File: src/rtl/arm7tdmi_alu_mc_pkg.sv
`default_nettype none
// ============================================================================
// Package : arm7tdmi_alu_pkg
// Brief   : Shared opcode/state encodings and flag indices for the execute ALU.
// Rev     : 1.0
// ============================================================================
package arm7tdmi_alu_pkg;

    typedef enum logic [3:0] {
        OP_AND = 4'h0, OP_EOR = 4'h1, OP_SUB = 4'h2, OP_RSB = 4'h3,
        OP_ADD = 4'h4, OP_ADC = 4'h5, OP_SBC = 4'h6, OP_RSC = 4'h7,
        OP_TST = 4'h8, OP_TEQ = 4'h9, OP_CMP = 4'hA, OP_CMN = 4'hB,
        OP_ORR = 4'hC, OP_MOV = 4'hD, OP_BIC = 4'hE, OP_MVN = 4'hF
    } alu_op_e;

    localparam int FLAG_N = 3;
    localparam int FLAG_Z = 2;
    localparam int FLAG_C = 1;
    localparam int FLAG_V = 0;

    typedef enum logic [0:0] {
        IDLE = 1'b0,
        MUL  = 1'b1
    } state_e;

    // Compare/test opcodes (8..B) only produce flags, never a register write.
    function automatic logic is_test_op(input logic [3:0] op);
        return (op[3:2] == 2'b10);
    endfunction

endpackage
`default_nettype wire

File: src/rtl/arm7tdmi_alu_mc_if.sv
`default_nettype none
// ============================================================================
// Interface : arm7tdmi_alu_mc_if
// Brief     : Request/response handshake bundle between decode and writeback.
// Rev       : 1.0
// ============================================================================
interface arm7tdmi_alu_mc_if #(
    parameter int DATA_WIDTH = 32
);
    logic                  in_valid;
    logic                  in_ready;
    logic [3:0]            op;
    logic                  mul;
    logic                  accumulate;
    logic                  set_flags;
    logic [DATA_WIDTH-1:0] a;
    logic [DATA_WIDTH-1:0] b;
    logic [DATA_WIDTH-1:0] c;
    logic                  shifter_carry;
    logic                  flags_load;
    logic [3:0]            flags_in;
    logic                  out_valid;
    logic                  out_ready;
    logic [DATA_WIDTH-1:0] result;
    logic                  write_result;
    logic [3:0]            flags;
    logic                  busy;

    modport master (
        output in_valid, op, mul, accumulate, set_flags, a, b, c,
               shifter_carry, flags_load, flags_in, out_ready,
        input  in_ready, out_valid, result, write_result, flags, busy
    );

    modport slave (
        input  in_valid, op, mul, accumulate, set_flags, a, b, c,
               shifter_carry, flags_load, flags_in, out_ready,
        output in_ready, out_valid, result, write_result, flags, busy
    );
endinterface
`default_nettype wire

File: src/rtl/arm7tdmi_alu_mc_core.sv
`default_nettype none
// ============================================================================
// Module : arm7tdmi_alu_core
// Brief  : Combinational data-processing unit: result and next NZCV per opcode.
// Rev    : 1.0
// ============================================================================
module arm7tdmi_alu_core
    import arm7tdmi_alu_pkg::*;
#(
    parameter int DATA_WIDTH = 32
) (
    input  alu_op_e               i_op,
    input  logic [DATA_WIDTH-1:0] i_a,
    input  logic [DATA_WIDTH-1:0] i_b,
    input  logic                  i_cin,
    input  logic                  i_shifter_carry,
    input  logic                  i_flag_v,
    output logic [DATA_WIDTH-1:0] o_result,
    output logic [3:0]            o_flags
);
    logic                  w_arith;
    logic [DATA_WIDTH-1:0] w_x;
    logic [DATA_WIDTH-1:0] w_y;
    logic [DATA_WIDTH-1:0] w_logic;
    logic [DATA_WIDTH:0]   w_sum;

    // Subtractions are folded into the adder as x + ~y + cin.
    always_comb begin
        w_arith = 1'b1;
        w_x     = i_a;
        w_y     = i_b;
        w_logic = '0;
        case (i_op)
            OP_ADD, OP_ADC, OP_CMN: begin end
            OP_SUB, OP_SBC, OP_CMP: w_y = ~i_b;
            OP_RSB, OP_RSC: begin
                w_x = i_b;
                w_y = ~i_a;
            end
            OP_AND, OP_TST: begin w_arith = 1'b0; w_logic = i_a & i_b;  end
            OP_EOR, OP_TEQ: begin w_arith = 1'b0; w_logic = i_a ^ i_b;  end
            OP_ORR:         begin w_arith = 1'b0; w_logic = i_a | i_b;  end
            OP_MOV:         begin w_arith = 1'b0; w_logic = i_b;        end
            OP_BIC:         begin w_arith = 1'b0; w_logic = i_a & ~i_b; end
            default:        begin w_arith = 1'b0; w_logic = ~i_b;       end
        endcase
    end

    assign w_sum    = {1'b0, w_x} + {1'b0, w_y} + {{DATA_WIDTH{1'b0}}, i_cin};
    assign o_result = w_arith ? w_sum[DATA_WIDTH-1:0] : w_logic;

    always_comb begin
        o_flags         = '0;
        o_flags[FLAG_N] = o_result[DATA_WIDTH-1];
        o_flags[FLAG_Z] = (o_result == '0);
        o_flags[FLAG_C] = w_arith ? w_sum[DATA_WIDTH] : i_shifter_carry;
        o_flags[FLAG_V] = w_arith ? ((w_x[DATA_WIDTH-1] == w_y[DATA_WIDTH-1]) &&
                                     (w_sum[DATA_WIDTH-1] != w_x[DATA_WIDTH-1]))
                                  : i_flag_v;
    end
endmodule
`default_nettype wire

File: src/rtl/arm7tdmi_alu_mc.sv
`default_nettype none
// ============================================================================
// Module : arm7tdmi_alu_mc
// Brief  : ARM7TDMI execute ALU with NZCV register and early-exit iterative MUL/MLA.
// Rev    : 1.0
// ============================================================================
module arm7tdmi_alu_mc
    import arm7tdmi_alu_pkg::*;
#(
    parameter int DATA_WIDTH = 32,
    parameter int MUL_STEP   = 8
) (
    input  logic             clk,
    input  logic             rst,
    arm7tdmi_alu_mc_if.slave bus
);
    localparam int STEPS = DATA_WIDTH / MUL_STEP;
    localparam int CW    = $clog2(STEPS + 1);

    state_e                r_state_q,     w_state_d;
    logic [DATA_WIDTH-1:0] r_acc_q,       w_acc_d;
    logic [DATA_WIDTH-1:0] r_mcand_q,     w_mcand_d;
    logic [DATA_WIDTH-1:0] r_mplier_q,    w_mplier_d;
    logic [CW-1:0]         r_step_q,      w_step_d;
    logic                  r_mul_s_q,     w_mul_s_d;
    logic                  r_out_valid_q, w_out_valid_d;
    logic [DATA_WIDTH-1:0] r_result_q,    w_result_d;
    logic                  r_write_q,     w_write_d;
    logic [3:0]            r_flags_q,     w_flags_d;
    logic                  r_busy_q,      w_busy_d;

    alu_op_e               w_op;
    logic                  w_in_ready;
    logic                  w_accept;
    logic                  w_cin;
    logic [DATA_WIDTH-1:0] w_core_result;
    logic [3:0]            w_core_flags;
    logic [DATA_WIDTH-1:0] w_acc_step;
    logic [DATA_WIDTH-1:0] w_mplier_shift;
    logic                  w_mul_done;

    assign w_op       = alu_op_e'(bus.op);
    assign w_in_ready = (r_state_q == IDLE) && (!r_out_valid_q || bus.out_ready);
    assign w_accept   = bus.in_valid && w_in_ready;

    always_comb begin
        w_cin = 1'b0;
        case (w_op)
            OP_SUB, OP_RSB, OP_CMP: w_cin = 1'b1;
            OP_ADC, OP_SBC, OP_RSC: w_cin = r_flags_q[FLAG_C];
            default:                w_cin = 1'b0;
        endcase
    end

    arm7tdmi_alu_core #(.DATA_WIDTH(DATA_WIDTH)) u_core (
        .i_op            (w_op),
        .i_a             (bus.a),
        .i_b             (bus.b),
        .i_cin           (w_cin),
        .i_shifter_carry (bus.shifter_carry),
        .i_flag_v        (r_flags_q[FLAG_V]),
        .o_result        (w_core_result),
        .o_flags         (w_core_flags)
    );

    // One radix-2^MUL_STEP digit per cycle; products wrap modulo 2^DATA_WIDTH.
    assign w_acc_step     = r_acc_q + r_mcand_q * DATA_WIDTH'(r_mplier_q[MUL_STEP-1:0]);
    assign w_mplier_shift = r_mplier_q >> MUL_STEP;
    assign w_mul_done     = (w_mplier_shift == '0) || (r_step_q == CW'(STEPS - 1));

    always_comb begin
        w_state_d     = r_state_q;
        w_acc_d       = r_acc_q;
        w_mcand_d     = r_mcand_q;
        w_mplier_d    = r_mplier_q;
        w_step_d      = r_step_q;
        w_mul_s_d     = r_mul_s_q;
        w_out_valid_d = r_out_valid_q && !bus.out_ready;
        w_result_d    = r_result_q;
        w_write_d     = r_write_q;
        w_flags_d     = r_flags_q;
        case (r_state_q)
            IDLE: begin
                if (w_accept && bus.mul) begin
                    w_state_d  = MUL;
                    w_acc_d    = bus.accumulate ? bus.c : '0;
                    w_mcand_d  = bus.a;
                    w_mplier_d = bus.b;
                    w_step_d   = '0;
                    w_mul_s_d  = bus.set_flags;
                end else if (w_accept) begin
                    w_out_valid_d = 1'b1;
                    w_result_d    = w_core_result;
                    w_write_d     = !is_test_op(bus.op);
                    if (bus.set_flags) w_flags_d = w_core_flags;
                end
            end
            MUL: begin
                w_acc_d    = w_acc_step;
                w_mcand_d  = r_mcand_q << MUL_STEP;
                w_mplier_d = w_mplier_shift;
                w_step_d   = r_step_q + CW'(1);
                if (w_mul_done) begin
                    w_state_d     = IDLE;
                    w_out_valid_d = 1'b1;
                    w_result_d    = w_acc_step;
                    w_write_d     = 1'b1;
                    if (r_mul_s_q) begin
                        w_flags_d[FLAG_N] = w_acc_step[DATA_WIDTH-1];
                        w_flags_d[FLAG_Z] = (w_acc_step == '0);
                    end
                end
            end
            default: w_state_d = IDLE;
        endcase
        // A direct MSR-style load overrides any ALU flag update on the same edge.
        if (bus.flags_load) w_flags_d = bus.flags_in;
    end

    assign w_busy_d = (w_state_d == MUL);

    always_ff @(posedge clk) begin
        if (rst) begin
            r_state_q     <= IDLE;
            r_acc_q       <= '0;
            r_mcand_q     <= '0;
            r_mplier_q    <= '0;
            r_step_q      <= '0;
            r_mul_s_q     <= 1'b0;
            r_out_valid_q <= 1'b0;
            r_result_q    <= '0;
            r_write_q     <= 1'b0;
            r_flags_q     <= 4'b0000;
            r_busy_q      <= 1'b0;
        end else begin
            r_state_q     <= w_state_d;
            r_acc_q       <= w_acc_d;
            r_mcand_q     <= w_mcand_d;
            r_mplier_q    <= w_mplier_d;
            r_step_q      <= w_step_d;
            r_mul_s_q     <= w_mul_s_d;
            r_out_valid_q <= w_out_valid_d;
            r_result_q    <= w_result_d;
            r_write_q     <= w_write_d;
            r_flags_q     <= w_flags_d;
            r_busy_q      <= w_busy_d;
        end
    end

    assign bus.in_ready     = w_in_ready;
    assign bus.out_valid    = r_out_valid_q;
    assign bus.result       = r_result_q;
    assign bus.write_result = r_write_q;
    assign bus.flags        = r_flags_q;
    assign bus.busy         = r_busy_q;
endmodule
`default_nettype wire

File: src/flat_wrapper.sv
// flat-port wrapper written by rule: the top's interface ports become plain ports
module arm7tdmi_alu_mc_flat import arm7tdmi_alu_pkg::*;
#(
    parameter int DATA_WIDTH = 32,
    parameter int MUL_STEP   = 8
)
  (clk, rst, bus_in_valid, bus_op, bus_mul, bus_accumulate, bus_set_flags, bus_a, bus_b, bus_c, bus_shifter_carry, bus_flags_load, bus_flags_in, bus_out_ready, bus_in_ready, bus_out_valid, bus_result, bus_write_result, bus_flags, bus_busy);
  arm7tdmi_alu_mc_if #(.DATA_WIDTH(DATA_WIDTH)) bus_i ();
  input  logic clk;
  input  logic rst;
  input wire logic [$bits(bus_i.in_valid)-1:0] bus_in_valid;
  input wire logic [$bits(bus_i.op)-1:0] bus_op;
  input wire logic [$bits(bus_i.mul)-1:0] bus_mul;
  input wire logic [$bits(bus_i.accumulate)-1:0] bus_accumulate;
  input wire logic [$bits(bus_i.set_flags)-1:0] bus_set_flags;
  input wire logic [$bits(bus_i.a)-1:0] bus_a;
  input wire logic [$bits(bus_i.b)-1:0] bus_b;
  input wire logic [$bits(bus_i.c)-1:0] bus_c;
  input wire logic [$bits(bus_i.shifter_carry)-1:0] bus_shifter_carry;
  input wire logic [$bits(bus_i.flags_load)-1:0] bus_flags_load;
  input wire logic [$bits(bus_i.flags_in)-1:0] bus_flags_in;
  input wire logic [$bits(bus_i.out_ready)-1:0] bus_out_ready;
  output wire logic [$bits(bus_i.in_ready)-1:0] bus_in_ready;
  output wire logic [$bits(bus_i.out_valid)-1:0] bus_out_valid;
  output wire logic [$bits(bus_i.result)-1:0] bus_result;
  output wire logic [$bits(bus_i.write_result)-1:0] bus_write_result;
  output wire logic [$bits(bus_i.flags)-1:0] bus_flags;
  output wire logic [$bits(bus_i.busy)-1:0] bus_busy;
  assign bus_i.in_valid = bus_in_valid;
  assign bus_i.op = bus_op;
  assign bus_i.mul = bus_mul;
  assign bus_i.accumulate = bus_accumulate;
  assign bus_i.set_flags = bus_set_flags;
  assign bus_i.a = bus_a;
  assign bus_i.b = bus_b;
  assign bus_i.c = bus_c;
  assign bus_i.shifter_carry = bus_shifter_carry;
  assign bus_i.flags_load = bus_flags_load;
  assign bus_i.flags_in = bus_flags_in;
  assign bus_i.out_ready = bus_out_ready;
  assign bus_in_ready = bus_i.in_ready;
  assign bus_out_valid = bus_i.out_valid;
  assign bus_result = bus_i.result;
  assign bus_write_result = bus_i.write_result;
  assign bus_flags = bus_i.flags;
  assign bus_busy = bus_i.busy;
  arm7tdmi_alu_mc #(.DATA_WIDTH(DATA_WIDTH), .MUL_STEP(MUL_STEP)) u_core (.clk(clk), .rst(rst), .bus(bus_i));
endmodule
File: config.mk
export PLATFORM = asap7
export DESIGN_NAME = arm7tdmi_alu_mc_flat
export DESIGN_NICKNAME = d
export VERILOG_FILES = /design/src/rtl/arm7tdmi_alu_mc_pkg.sv /design/src/rtl/arm7tdmi_alu_mc_if.sv /design/src/rtl/arm7tdmi_alu_mc_core.sv /design/src/rtl/arm7tdmi_alu_mc.sv /design/src/flat_wrapper.sv
export SDC_FILE = /design/constraint.sdc
export NUM_CORES = 1
export LEC_CHECK = 0
export BUFFER_PORTS_ARGS = -buffer_cell BUFx4_ASAP7_75t_R
export CAP_MARGIN = 20
export CORE_ASPECT_RATIO = 1.2
export CORE_MARGIN = 1
export CORE_UTILIZATION = 60
export CORNER = WC
export DETAILED_ROUTE_END_ITERATION = 12
export GPL_TIMING_DRIVEN = 1
export PLACE_DENSITY = 0.81
export SLEW_MARGIN = 20
export SYNTH_ARGS = -nofsm -noshare
export SYNTH_HDL_FRONTEND = slang
export SYNTH_SLANG_ARGS = --single-unit
File: constraint.sdc
# times in ps, capacitances in fF
create_clock -name clk -period 2630 [get_ports clk]
set_input_delay 0 -clock clk [delete_from_list [all_inputs] [get_ports clk]]
set_output_delay 0 -clock clk [all_outputs]
set_load 2 [all_outputs]
==> results of run 1 <==
==> synthesized netlist by cell type (all sizes together) (3+ instances only) <==
cell	n	share of area
AND2	142	0.038
AND3	80	0.021
AND4	37	0.011
AND5	12	0.0042
AO21	221	0.058
AO211	9	0.0063
AO22	24	0.0095
AO221	29	0.013
AO222	14	0.0074
AO31	7	0.0049
AO32	36	0.013
AO33	5	0.0022
AOI21	31	0.011
AOI211	71	0.037
AOI22	3	0.0013
AOI221	6	0.0037
BUF	292	0.065
DFFHQN	139	0.12
FA	182	0.11
INV	366	0.048
MAJ	40	0.016
NAND2	116	0.031
NAND3	5	0.0024
NOR2	156	0.041
NOR3	10	0.0048
OA21	141	0.043
OA211	205	0.072
OA22	11	0.0048
OA221	5	0.0035
OA222	7	0.0037
OA31	10	0.0066
OAI21	25	0.0088
OAI22	3	0.0013
OR2	228	0.060
OR3	81	0.021
OR4	25	0.0077
OR5	16	0.0056
XNOR2	114	0.055
XOR2	50	0.024
==> power by group through the flow <==
stage               sequential [W]  combinational, W  clock [W]
floorplan                0.0000633          0.000131          0
CTS                      0.0000681          0.000147  0.0000752
global route             0.0000687          0.000155  0.0000770
finish                   0.0000683          0.000150  0.0000754
detailed placement       0.0000695          0.000144          0
global placement         0.0000694          0.000142          0
==> layout by cell type, fill, tap and decap left out, drive strengths merged, types with 114 or more instances in the layout <==
| master | Yosys | routed |
|---|---|---|
| INV | 366 | 370 |
| BUF | 292 | 341 |
| OR2 | 228 | 228 |
| AO21 | 221 | 221 |
| OA211 | 205 | 205 |
| FA | 182 | 182 |
| NOR2 | 156 | 156 |
| AND2 | 142 | 142 |
| OA21 | 141 | 141 |
| DFFHQN | 139 | 139 |
| NAND2 | 116 | 116 |
| XNOR2 | 114 | 114 |
==> flip-flops by register name, summed over array words and instances (netlist names) <==
signal                   count
u_core.bus.busy              1
u_core.bus.flags             4
u_core.bus.out_valid         1
u_core.bus.result           32
u_core.bus.write_result      1
u_core.r_acc_q              32
u_core.r_mcand_q            32
u_core.r_mplier_q           32
u_core.r_mul_s_q             1
u_core.r_step_q              3
==> cell type report <==
class,count,area (µm²),share of cell area
Multi-Input combinational cell,2159,254.9,0.7193
Sequential cell,139,40.63,0.1146
Timing Repair Buffer,319,27.99,0.07898
Inverter,366,16.08,0.04537
Clock buffer,22,7.261,0.02048
Tap cell,190,5.540,0.01563
Clock inverter,9,1.997,0.005635
==> worst paths after layout <==
| check | from | end | cells past startpoint |
|---|---|---|---|
| hold reg to reg | u_core.bus.result[14]$_SDFFE_PP0P_ | u_core.bus.result[14]$_SDFFE_PP0P_ | 1 |
| hold / removal | bus_a[29] | u_core.r_mcand_q[29]$_SDFFE_PP0P_ | 4 |
| setup reg to reg | u_core.r_mplier_q[1]$_SDFFE_PP0P_ | u_core.bus.flags[2]$_SDFFE_PP0P_ | 18 |
| setup / recovery | u_core.r_mplier_q[1]$_SDFFE_PP0P_ | u_core.bus.flags[2]$_SDFFE_PP0P_ | 18 |
==> logic make-up (layout without fill, tap and decap cells) <==
| family | after synthesis | count (layout) | share of synthesized area |
|---|---|---|---|
| and+or+nand+nor | 908 | 908 | 0.2477 |
| AOI/OAI and AO/OA | 865 | 865 | 0.3110 |
| buffers and inverters | 658 | 716 | 0.1134 |
| adders and majority gates | 222 | 222 | 0.1272 |
| xor gates and xnor gates | 164 | 164 | 0.07902 |
| DFF | 139 | 139 | 0.1216 |
==> through the flow <==
step | power (W) | setup WS [ps] | hold slack [ps]
2_1_floorplan | 0.0001946 | 1272 | 17.85
3_3_place_gp | 0.0002109 | 1203 | 58.05
3_5_place_dp | 0.0002131 | 1169 | 60.70
4_1_cts | 0.0002904 | 1144 | 0.09401
5_1_grt | 0.0003003 | 1130 | 4.275
6_report | 0.0002933 | 1165 | 6.248
==> routing by layer <==
layer | track usage | up-vias | part of all wire
M7 | 0 | - | 0
M6 | 0 | 0 | 0
M4 | 0.03984 | 250 | 0.15
M1 | - | 9819 | -
M5 | 0.03892 | 0 | 0.035
M3 | 0.3414 | 2582 | 0.51
M2 | 0.3562 | 15204 | 0.30
==> tightest hold or removal path, cell delays in order <==
cell      delay (ps)
BUFx4             42
INVx1             36
OA211x2           49
AOI211x1          13
==> metrics.cfg, run 1 <==
[outcome]
outcome = complete, no violations

[logic_synthesis]
postSynthNetCount = 3251
syn_avg_cell_area_um2 = 0.1127
netlist_area_um2 = 333.2
async_flop_share = 0
ys_ff_latch = 139
postSynth.topFlopCell = DFFHQNx1
synth_sequential_area_ratio = 0.1216
synth-warning-count = 1
syn_inst = 2956
netlist_cell_types = 49

[die]
chipHeight_um = 27.82
cell_row_count = 95
core_area_um2 = 549.9
floorplan.die.width_um = 23.51
floorplan.io_pins = 153
initial_core_util = 0.6060
dieArea_um2 = 654.0

[power]
sequentialPowerShare = 0.233
power-per-cell-area_nw_per_um2 = 827.4
power_frac_clock = 0.257
cellInternalPower_w = 0.0001787
power.share.switching = 0.3761
switchingPower_w = 0.0001103
peakVddDrop_uv = 608.8
combinationalPowerShare = 0.510
power.static_leakage_nw = 4283

[layout]
area_delta_synth_final_pct = 6.366
post_layout_utilization_of_the_core = 0.6446
drive_gt1_frac = 0.4482
final-instance-count-excl-fill = 3204
fin_area_um2 = 354.5
design.final.nets = 3297
fillers = 2752
insertedDiodeCount = 0

[routing]
drtPass1Iterations = 4
postRouteAntennaNets = 0
vias_per_cell = 8.694
drt-m2-wl_mm = 2.688
m4RoutedLength_mm = 1.312
drt-wirelength-per-cell_um = 2.762
drc = 0
routed-wl-m3_mm = 4.534
wl_mm = 8.848
first_iter_violations = 881
via_count = 27855

[critical_path]
setup.worst_path.class = reg -> reg
endpoint_kind = register
cp_max_fo = 36
critPathLaunchType = register
worst-endpoint-arrival_ps = 1556
path_cells = OR2x2 -> FAx1 -> INVx1 -> FAx1 -> AND2x2 -> FAx1 -> AND2x2 -> OA211x2 -> OR3x1 -> OR3x1 -> AND3x1 -> XNOR2x2 -> OR4x1 -> OR5x1 -> OR4x1 -> OR5x1 -> OR5x1 -> NAND3x1
critical_path.slowest_cell = DFFHQNx2
critical_path.n_buffers_inverters = 1
required_time_of_the_critical_path_ps = 2722
critical_path.max_stage_delay_ps = 184
ff2ff_setup_slack_ps = 1165
path_delay_family = simple AND/OR/NAND/NOR gates

[place]
dpl_cells = 3034
detailedPlacementHpwl_mm = 6.665
dpl-instance-area_um2 = 335.1
final_weighted_congestion_in_routability_driven_placement = 0.6136
io_buffers = 152

[sta]
fmax_mhz = 682.8
worst_slew_margin_rel = 0.2252
worst_clock_skew_ps = 13.56
timing_max_transition_violations_final = 0
setup_total_negative_slack_ps = 0
worst_slew_pin_slew_ps = 247.9
final.min_clock_period_ps = 1465
setup-violations-final = 0
rsz0062_at_grt = false
finalHoldViolations = 0
final.period_utilization = 0.5569

[cts]
cts.htree.levels = 4
cts_hold_repair.buffers = 134
clock_tree_root_driver_cell = BUFx8
clk_latency_ps = 120
inserted_clock_buffers = 17
cts_post_setup_buffers_inserted = 0
cts_repair_resize_count = 0
cts.reportedPaths.clkPinSlew_ps = 20
clock-sinks = 139
cts-root-to-sink-buffers = 2
cts_tree = done

[flow_run]
max-cap-violations = 0

[global_route]
global_route.overflow_total = 0
grt_pass1_vias = 25464
grt_pass1_wl_mm = 13.61
grt_max_degree = 84
grtUsageTotal = 0.1602

[min_path]
hold_path.class = in -> reg

(Power assumes the default switching activity.)
==> inputs of run 2 (changes only) <==
Settings changed: CORE_UTILIZATION 60 to 57, PLACE_DENSITY 0.81 to 0.8.
Clock period 2630 ps to 1260 ps, I/O delays scaled along.
==> metrics.cfg, run 2 (synthesis gave the netlist of run 1 again) <==
[place]
final_weighted_congestion_in_routability_driven_placement = 0.6189  ; was 0.6136
io_buffers = 152  ; unchanged
place_worst_setup_slack_ps = -69.17  ; was 1169 ps
detailedPlacementHpwl_mm = 6.879  ; was 6.665 mm

[sta]
worst_slew_margin_rel = 0.06909  ; was 0.2252
finalHoldWorstSlack_ps = 3.371  ; was 6.248 ps
worst_slew_pin_slew_ps = 297.9  ; was 247.9 ps
setup-violations-final = 1  ; was 0
final.period_utilization = 1.017  ; was 0.5569
setup_ws_ps = -21.16  ; was 1165 ps
fmax_mhz = 780.5  ; was 682.8 MHz
worst_clock_skew_ps = 9.636  ; was 13.56 ps
rsz0062_at_grt = true  ; was false
timing_max_transition_violations_final = 0  ; unchanged
finalHoldViolations = 0  ; unchanged
final.min_clock_period_ps = 1281  ; was 1465 ps

[die]
cell_row_count = 97  ; was 95
floorplan.die.width_um = 24.07  ; was 23.51 µm
initial_core_util = 0.5775  ; was 0.6060
dieArea_um2 = 685.7  ; was 654.0 µm²
floorplan.io_pins = 153  ; unchanged
chipHeight_um = 28.49  ; was 27.82 µm
core_area_um2 = 577.0  ; was 549.9 µm²

[routing]
vias_per_cell = 8.590  ; was 8.694
first_iter_violations = 896  ; was 881
drc = 0  ; unchanged
wl_mm = 9.088  ; was 8.848 mm
via_count = 28407  ; was 27855
postRouteAntennaNets = 0  ; unchanged
drtPass1Iterations = 5  ; was 4
drt-wirelength-per-cell_um = 2.748  ; was 2.762 µm

[outcome]
failed_checks = negative setup slack
outcome = finished, violations left  ; was complete, no violations

[critical_path]
critPathLaunchType = register  ; unchanged
cp_max_fo = 5  ; was 36
endpoint_kind = register  ; unchanged
regToRegStartpoint = u_core.r_mcand_q[4]$_SDFFE_PP0P_  ; was u_core.r_mplier_q[1]$_SDFFE_PP0P_
startpoint = u_core.r_mcand_q[4]$_SDFFE_PP0P_  ; was u_core.r_mplier_q[1]$_SDFFE_PP0P_
required_time_of_the_critical_path_ps = 1350  ; was 2722 ps
ff2ff_setup_slack_ps = -21  ; was 1165 ps
setup.worst_path.class = reg -> reg  ; unchanged
worst-endpoint-arrival_ps = 1371  ; was 1556 ps

[min_path]
worstHoldStart = bus_c[18]  ; was bus_a[29]
hold_path.class = in -> reg  ; unchanged

[layout]
layout_common_cells = INVx1 (363), OR2x2 (228), BUFx2 (225), AO21x1 (220), OA211x2 (205)  ; was INVx1 (363), OR2x2 (228), AO21x1 (220), OA211x2 (205), FAx1 (182)
design.final.nets = 3395  ; was 3297
final_common_cell = INVx1  ; unchanged
area_delta_synth_final_pct = 9.162  ; was 6.366%
insertedDiodeCount = 0  ; unchanged
drive_gt1_frac = 0.4687  ; was 0.4482

[power]
power.static_leakage_nw = 4470  ; was 4283 nW
power-per-cell-area_nw_per_um2 = 1697  ; was 827.4 nW/µm²
switchingPower_w = 0.0002370  ; was 0.0001103 W
sequentialPowerShare = 0.219  ; was 0.233
power.share.switching = 0.3839  ; was 0.3761
peakVddDrop_uv = 1780  ; was 608.8 µV
power_frac_clock = 0.246  ; was 0.257
cellInternalPower_w = 0.0003759  ; was 0.0001787 W
combinationalPowerShare = 0.535  ; was 0.510

[cts]
inserted_clock_buffers = 17  ; unchanged
cts_tree = done  ; unchanged
clock_tree_root_driver_cell = BUFx8  ; unchanged
clk_latency_ps = 118  ; was 120 ps
cts.htree.levels = 4  ; unchanged
cts-root-to-sink-buffers = 2  ; unchanged
cts.reportedPaths.clkPinSlew_ps = 20  ; about the same
clock-sinks = 139  ; unchanged

[global_route]
grtUsageTotal = 0.1567  ; was 0.1602
global_route.overflow_total = 0  ; unchanged
grt_pass1_vias = 25867  ; was 25464
grt_pass1_wl_mm = 13.84  ; was 13.61 mm
grt_max_degree = 96  ; was 84

[flow_run]
max-cap-violations = 0  ; unchanged

## run 2: worst max-delay path, cell delays in order, from the launching register on
cell	delay, ps
DFFHQNx1	102
BUFx2	48
OR2x2	39
FAx1	102
FAx1	86
INVx1	36
FAx1	74
INVx1	29
FAx1	88
XOR2x2	73
BUFx3	34
NAND2x2	17
OR4x1	61
OAI21x1	18
INVx1	15
OA31x2	49
OA21x2	42
XNOR2x2	43
OR5x1	64
OR4x1	69
OR5x1	75
OR5x1	67
NAND3x1	23
## run 2: layer usage
metal,routed length [µm],share of wire,track usage
M2,2680,0.29,0.3418
M6,2,0.00022,0
M3,4643,0.51,0.3354
M5,381,0.042,0.04135
M4,1372,0.15,0.04060
M7,7,0.00077,0.001066
## run 2: repair_timing
action                                  in CTS  in global routing
setup buffers                               11                 19
resized for setup                            6                 20
pin swaps                                   13                 29
endpoints found under the setup margin       7                  8
cloned                                       0                  1
hold endpoints to repair                    73                  0
hold buffers                               126                  0
## run 2: metrics by stage
step           cells    util  cell area (µm²)  TNS [ps]  total power, W
6_report        3307  0.6304            363.8    -21.16       0.0006174
5_1_grt         3307  0.6304            363.8    -105.3       0.0006326
3_3_place_gp    3115  0.5925            341.9    -63.96       0.0004476
3_5_place_dp    3117  0.5929            342.1    -138.6       0.0004528
2_1_floorplan   2956       -            334.4    -10.95       0.0004039
4_1_cts         3286  0.6260            361.2    -16.06       0.0006095
## run 2: path summary, 6_finish.rpt
kind              cells after the start                            endpoint
setup / recovery                     22    u_core.bus.flags[2]$_SDFFE_PP0P_
hold / removal                        4     u_core.r_acc_q[18]$_SDFFE_PP0P_
setup reg to reg                     22    u_core.bus.flags[2]$_SDFFE_PP0P_
hold reg to reg                       1  u_core.bus.result[13]$_SDFFE_PP0P_
## run 2: final cells by class
cell class / instances / area, µm²
fill: 2741 / 213.2
timing repair buffer: 417 / 37.06
tap: 194 / 5.657
inverter: 366 / 16.08
clock buffer: 20 / 6.619
sequential: 139 / 40.66
multi-input combinational: 2159 / 255.3
clock inverter: 12 / 2.377
## run 2: power by group through the flow
stage,sequential (W),clock (W),combinational [W]
final,0.000135,0.000152,0.000330
after global routing,0.000136,0.000155,0.000341
after CTS,0.000135,0.000151,0.000323
after detailed placement,0.000138,0,0.000314
after global placement,0.000138,0,0.000309
after floorplan,0.000132,0,0.000272
==> inputs of run 3 (changes only) <==
Settings changed: CORE_UTILIZATION 57 to 55, PLACE_DENSITY 0.8 to 0.78.
==> metrics.cfg, run 3 (synthesis gave the netlist of run 1 again) <==
[outcome]
outcome = finished, violations left  ; unchanged
failed_checks = negative setup slack  ; unchanged

[power]
power-per-cell-area_nw_per_um2 = 1688  ; was 1697 nW/µm²
sequentialPowerShare = 0.222  ; was 0.219
peakVddDrop_uv = 1189  ; was 1780 µV
power_frac_clock = 0.239  ; was 0.246
power.share.switching = 0.3804  ; was 0.3839
cellInternalPower_w = 0.0003749  ; was 0.0003759 W
power.static_leakage_nw = 4464  ; was 4470 nW
combinationalPowerShare = 0.539  ; was 0.535
switchingPower_w = 0.0002329  ; was 0.0002370 W

[cts]
inserted_clock_buffers = 17  ; unchanged
cts.reportedPaths.clkPinSlew_ps = 22  ; was 20 ps
cts_tree = done  ; unchanged
clock_tree_root_driver_cell = BUFx8  ; unchanged
clk_latency_ps = 121  ; was 118 ps
clock-sinks = 139  ; unchanged
cts-root-to-sink-buffers = 2  ; unchanged
cts.htree.levels = 4  ; unchanged

[routing]
first_iter_violations = 1122  ; was 896
vias_per_cell = 8.562  ; was 8.590
via_count = 28444  ; was 28407
wl_mm = 9.107  ; was 9.088 mm
routed-wl-m3_mm = 4.710  ; was 4.643 mm
drc = 0  ; unchanged
postRouteAntennaNets = 0  ; unchanged
drtPass1Iterations = 4  ; was 5
drt-wirelength-per-cell_um = 2.741  ; was 2.748 µm
m4RoutedLength_mm = 1.279  ; was 1.372 mm
drt-m2-wl_mm = 2.780  ; was 2.680 mm

[global_route]
grtUsageTotal = 0.1529  ; was 0.1567
global_route.overflow_total = 0  ; unchanged
grt_pass1_wl_mm = 13.82  ; was 13.84 mm
grt_pass1_vias = 25691  ; was 25867
grt_max_degree = 81  ; was 96

[critical_path]
endpoint_kind = register  ; unchanged
required_time_of_the_critical_path_ps = 1354  ; was 1350 ps
path_delay_family = simple AND/OR/NAND/NOR gates  ; unchanged
cp_max_fo = 10  ; was 5
worst-endpoint-arrival_ps = 1364  ; was 1371 ps
critical_path.n_buffers_inverters = 3  ; was 5
path_cells = BUFx4f -> OR2x2 -> FAx1 -> INVx1 -> FAx1 -> BUFx2 -> AND2x2 -> FAx1 -> AND2x2 -> OA211x2 -> OR3x2 -> OR3x1 -> AND3x1 -> XNOR2x2 -> OR4x1 -> OR5x1 -> OR4x1 -> OR5x1 -> OR5x1 -> NAND3x1  ; was BUFx2 -> OR2x2 -> FAx1 -> FAx1 -> INVx1 -> FAx1 -> INVx1 -> FAx1 -> XOR2x2 -> BUFx3 -> NAND2x2 -> OR4x1 -> OAI21x1 -> INVx1 -> OA31x2 -> OA21x2 -> XNOR2x2 -> OR5x1 -> OR4x1 -> OR5x1 -> OR5x1 -> NAND3x1
setup.worst_path.class = reg -> reg  ; unchanged
critPathLaunchType = register  ; unchanged
critical_path.max_stage_delay_ps = 110  ; was 102 ps
critical_path.slowest_cell = DFFHQNx2  ; was FAx1

[layout]
fin_area_um2 = 362.9  ; was 363.8 µm²
insertedDiodeCount = 0  ; unchanged
drive_gt1_frac = 0.4706  ; was 0.4687
design.final.nets = 3406  ; was 3395
final_common_cell = INVx1  ; unchanged
area_delta_synth_final_pct = 8.886  ; was 9.162%
post_layout_utilization_of_the_core = 0.6057  ; was 0.6304
layout_common_cells = INVx1 (363), BUFx2 (236), OR2x2 (228), AO21x1 (220), OA211x2 (205)  ; was INVx1 (363), OR2x2 (228), BUFx2 (225), AO21x1 (220), OA211x2 (205)

[sta]
worst_slew_margin_rel = 0.1027  ; was 0.06909
fmax_mhz = 787.2  ; was 780.5 MHz
final.period_utilization = 1.008  ; was 1.017
finalHoldViolations = 0  ; unchanged
finalHoldWorstSlack_ps = 0.4456  ; was 3.371 ps
setup-violations-final = 1  ; unchanged
worst_clock_skew_ps = 13.67  ; was 9.636 ps
final.min_clock_period_ps = 1270  ; was 1281 ps
rsz0062_at_grt = true  ; unchanged
timing_max_transition_violations_final = 0  ; unchanged
worst_slew_pin_slew_ps = 287.1  ; was 297.9 ps
setup_ws_ps = -10.35  ; was -21.16 ps

[die]
chipHeight_um = 28.96  ; was 28.49 µm
dieArea_um2 = 708.7  ; was 685.7 µm²
initial_core_util = 0.5563  ; was 0.5775
floorplan.die.width_um = 24.47  ; was 24.07 µm
floorplan.io_pins = 153  ; unchanged
core_area_um2 = 599.0  ; was 577.0 µm²
cell_row_count = 99  ; was 97

[flow_run]
max-cap-violations = 0  ; unchanged

[place]
dpl-instance-area_um2 = 342.8  ; was 342.1 µm²
io_buffers = 152  ; unchanged
detailedPlacementHpwl_mm = 6.929  ; was 6.879 mm
place_worst_setup_slack_ps = -66.92  ; was -69.17 ps
final_weighted_congestion_in_routability_driven_placement = 0.6049  ; was 0.6189

[min_path]
hold_path.class = in -> reg  ; unchanged

run 3: cell count changes in the layout (fill, tap and decap cells not counted), sizes merged:
cell,before,now
BUF,437,452
CKINVDC,5,1
run 3: power by group through the flow:
stage                     combinational, W  clock (W)  sequential [W]
final                             0.000330   0.000146        0.000136
after global routing              0.000341   0.000150        0.000136
after CTS                         0.000325   0.000146        0.000135
after detailed placement          0.000316          0        0.000138
after global placement            0.000311          0        0.000138
after floorplan                   0.000272          0        0.000132
run 3: repair_timing:
action | in CTS | in global routing
pin swaps | 17 | 15
hold buffers | 133 | 1
hold endpoints to repair | 77 | 1
resized for setup | 8 | 3
endpoints found under the setup margin | 4 | 8
setup buffers | 11 | 13
run 3: stage by stage:
stage               total power (W)  setup TNS [ps]  cells
floorplan                 0.0004039          -10.95   2956
global placement          0.0004491          -68.89   3131
detailed placement        0.0004539          -138.7   3131
CTS                       0.0006068          -7.236   3307
global route              0.0006276          -94.00   3322
finish                    0.0006123          -10.35   3322
run 3: tightest hold or removal path, cell delays in order:
cell	delay, ps
BUFx2	19
BUFx4	31
AO221x1	36
OA211x2	33
run 3: final timing paths:
kind	from	endpoint	slack (ps)	cells after the start
worst max-delay path	u_core.r_mplier_q[1]$_SDFFE_PP0P_	u_core.bus.flags[2]$_SDFFE_PP0P_	-10	20
worst min-delay path	bus_c[20]	u_core.r_acc_q[20]$_SDFFE_PP0P_	0.4	4
worst max register to register	u_core.r_mplier_q[1]$_SDFFE_PP0P_	u_core.bus.flags[2]$_SDFFE_PP0P_	-10	20
worst min register to register	u_core.bus.result[9]$_SDFFE_PP0P_	u_core.bus.result[9]$_SDFFE_PP0P_	86	1
run 3: cell type report:
cell class / count / area [µm²]
Sequential cell: 139 / 40.66
Fill cell: 2951 / 236.2
Tap cell: 198 / 5.774
Timing Repair Buffer: 428 / 37.15
Inverter: 366 / 16.08
Clock buffer: 24 / 6.853
Multi-Input combinational cell: 2159 / 255.3
Clock inverter: 8 / 1.021
run 3: routing by layer:
metal  share of wire  global-route usage
M5             0.037             0.03754
M6           0.00011                   0
M7                 0                   0
M3              0.52              0.3272
M4              0.14             0.03906
M2              0.31              0.3377
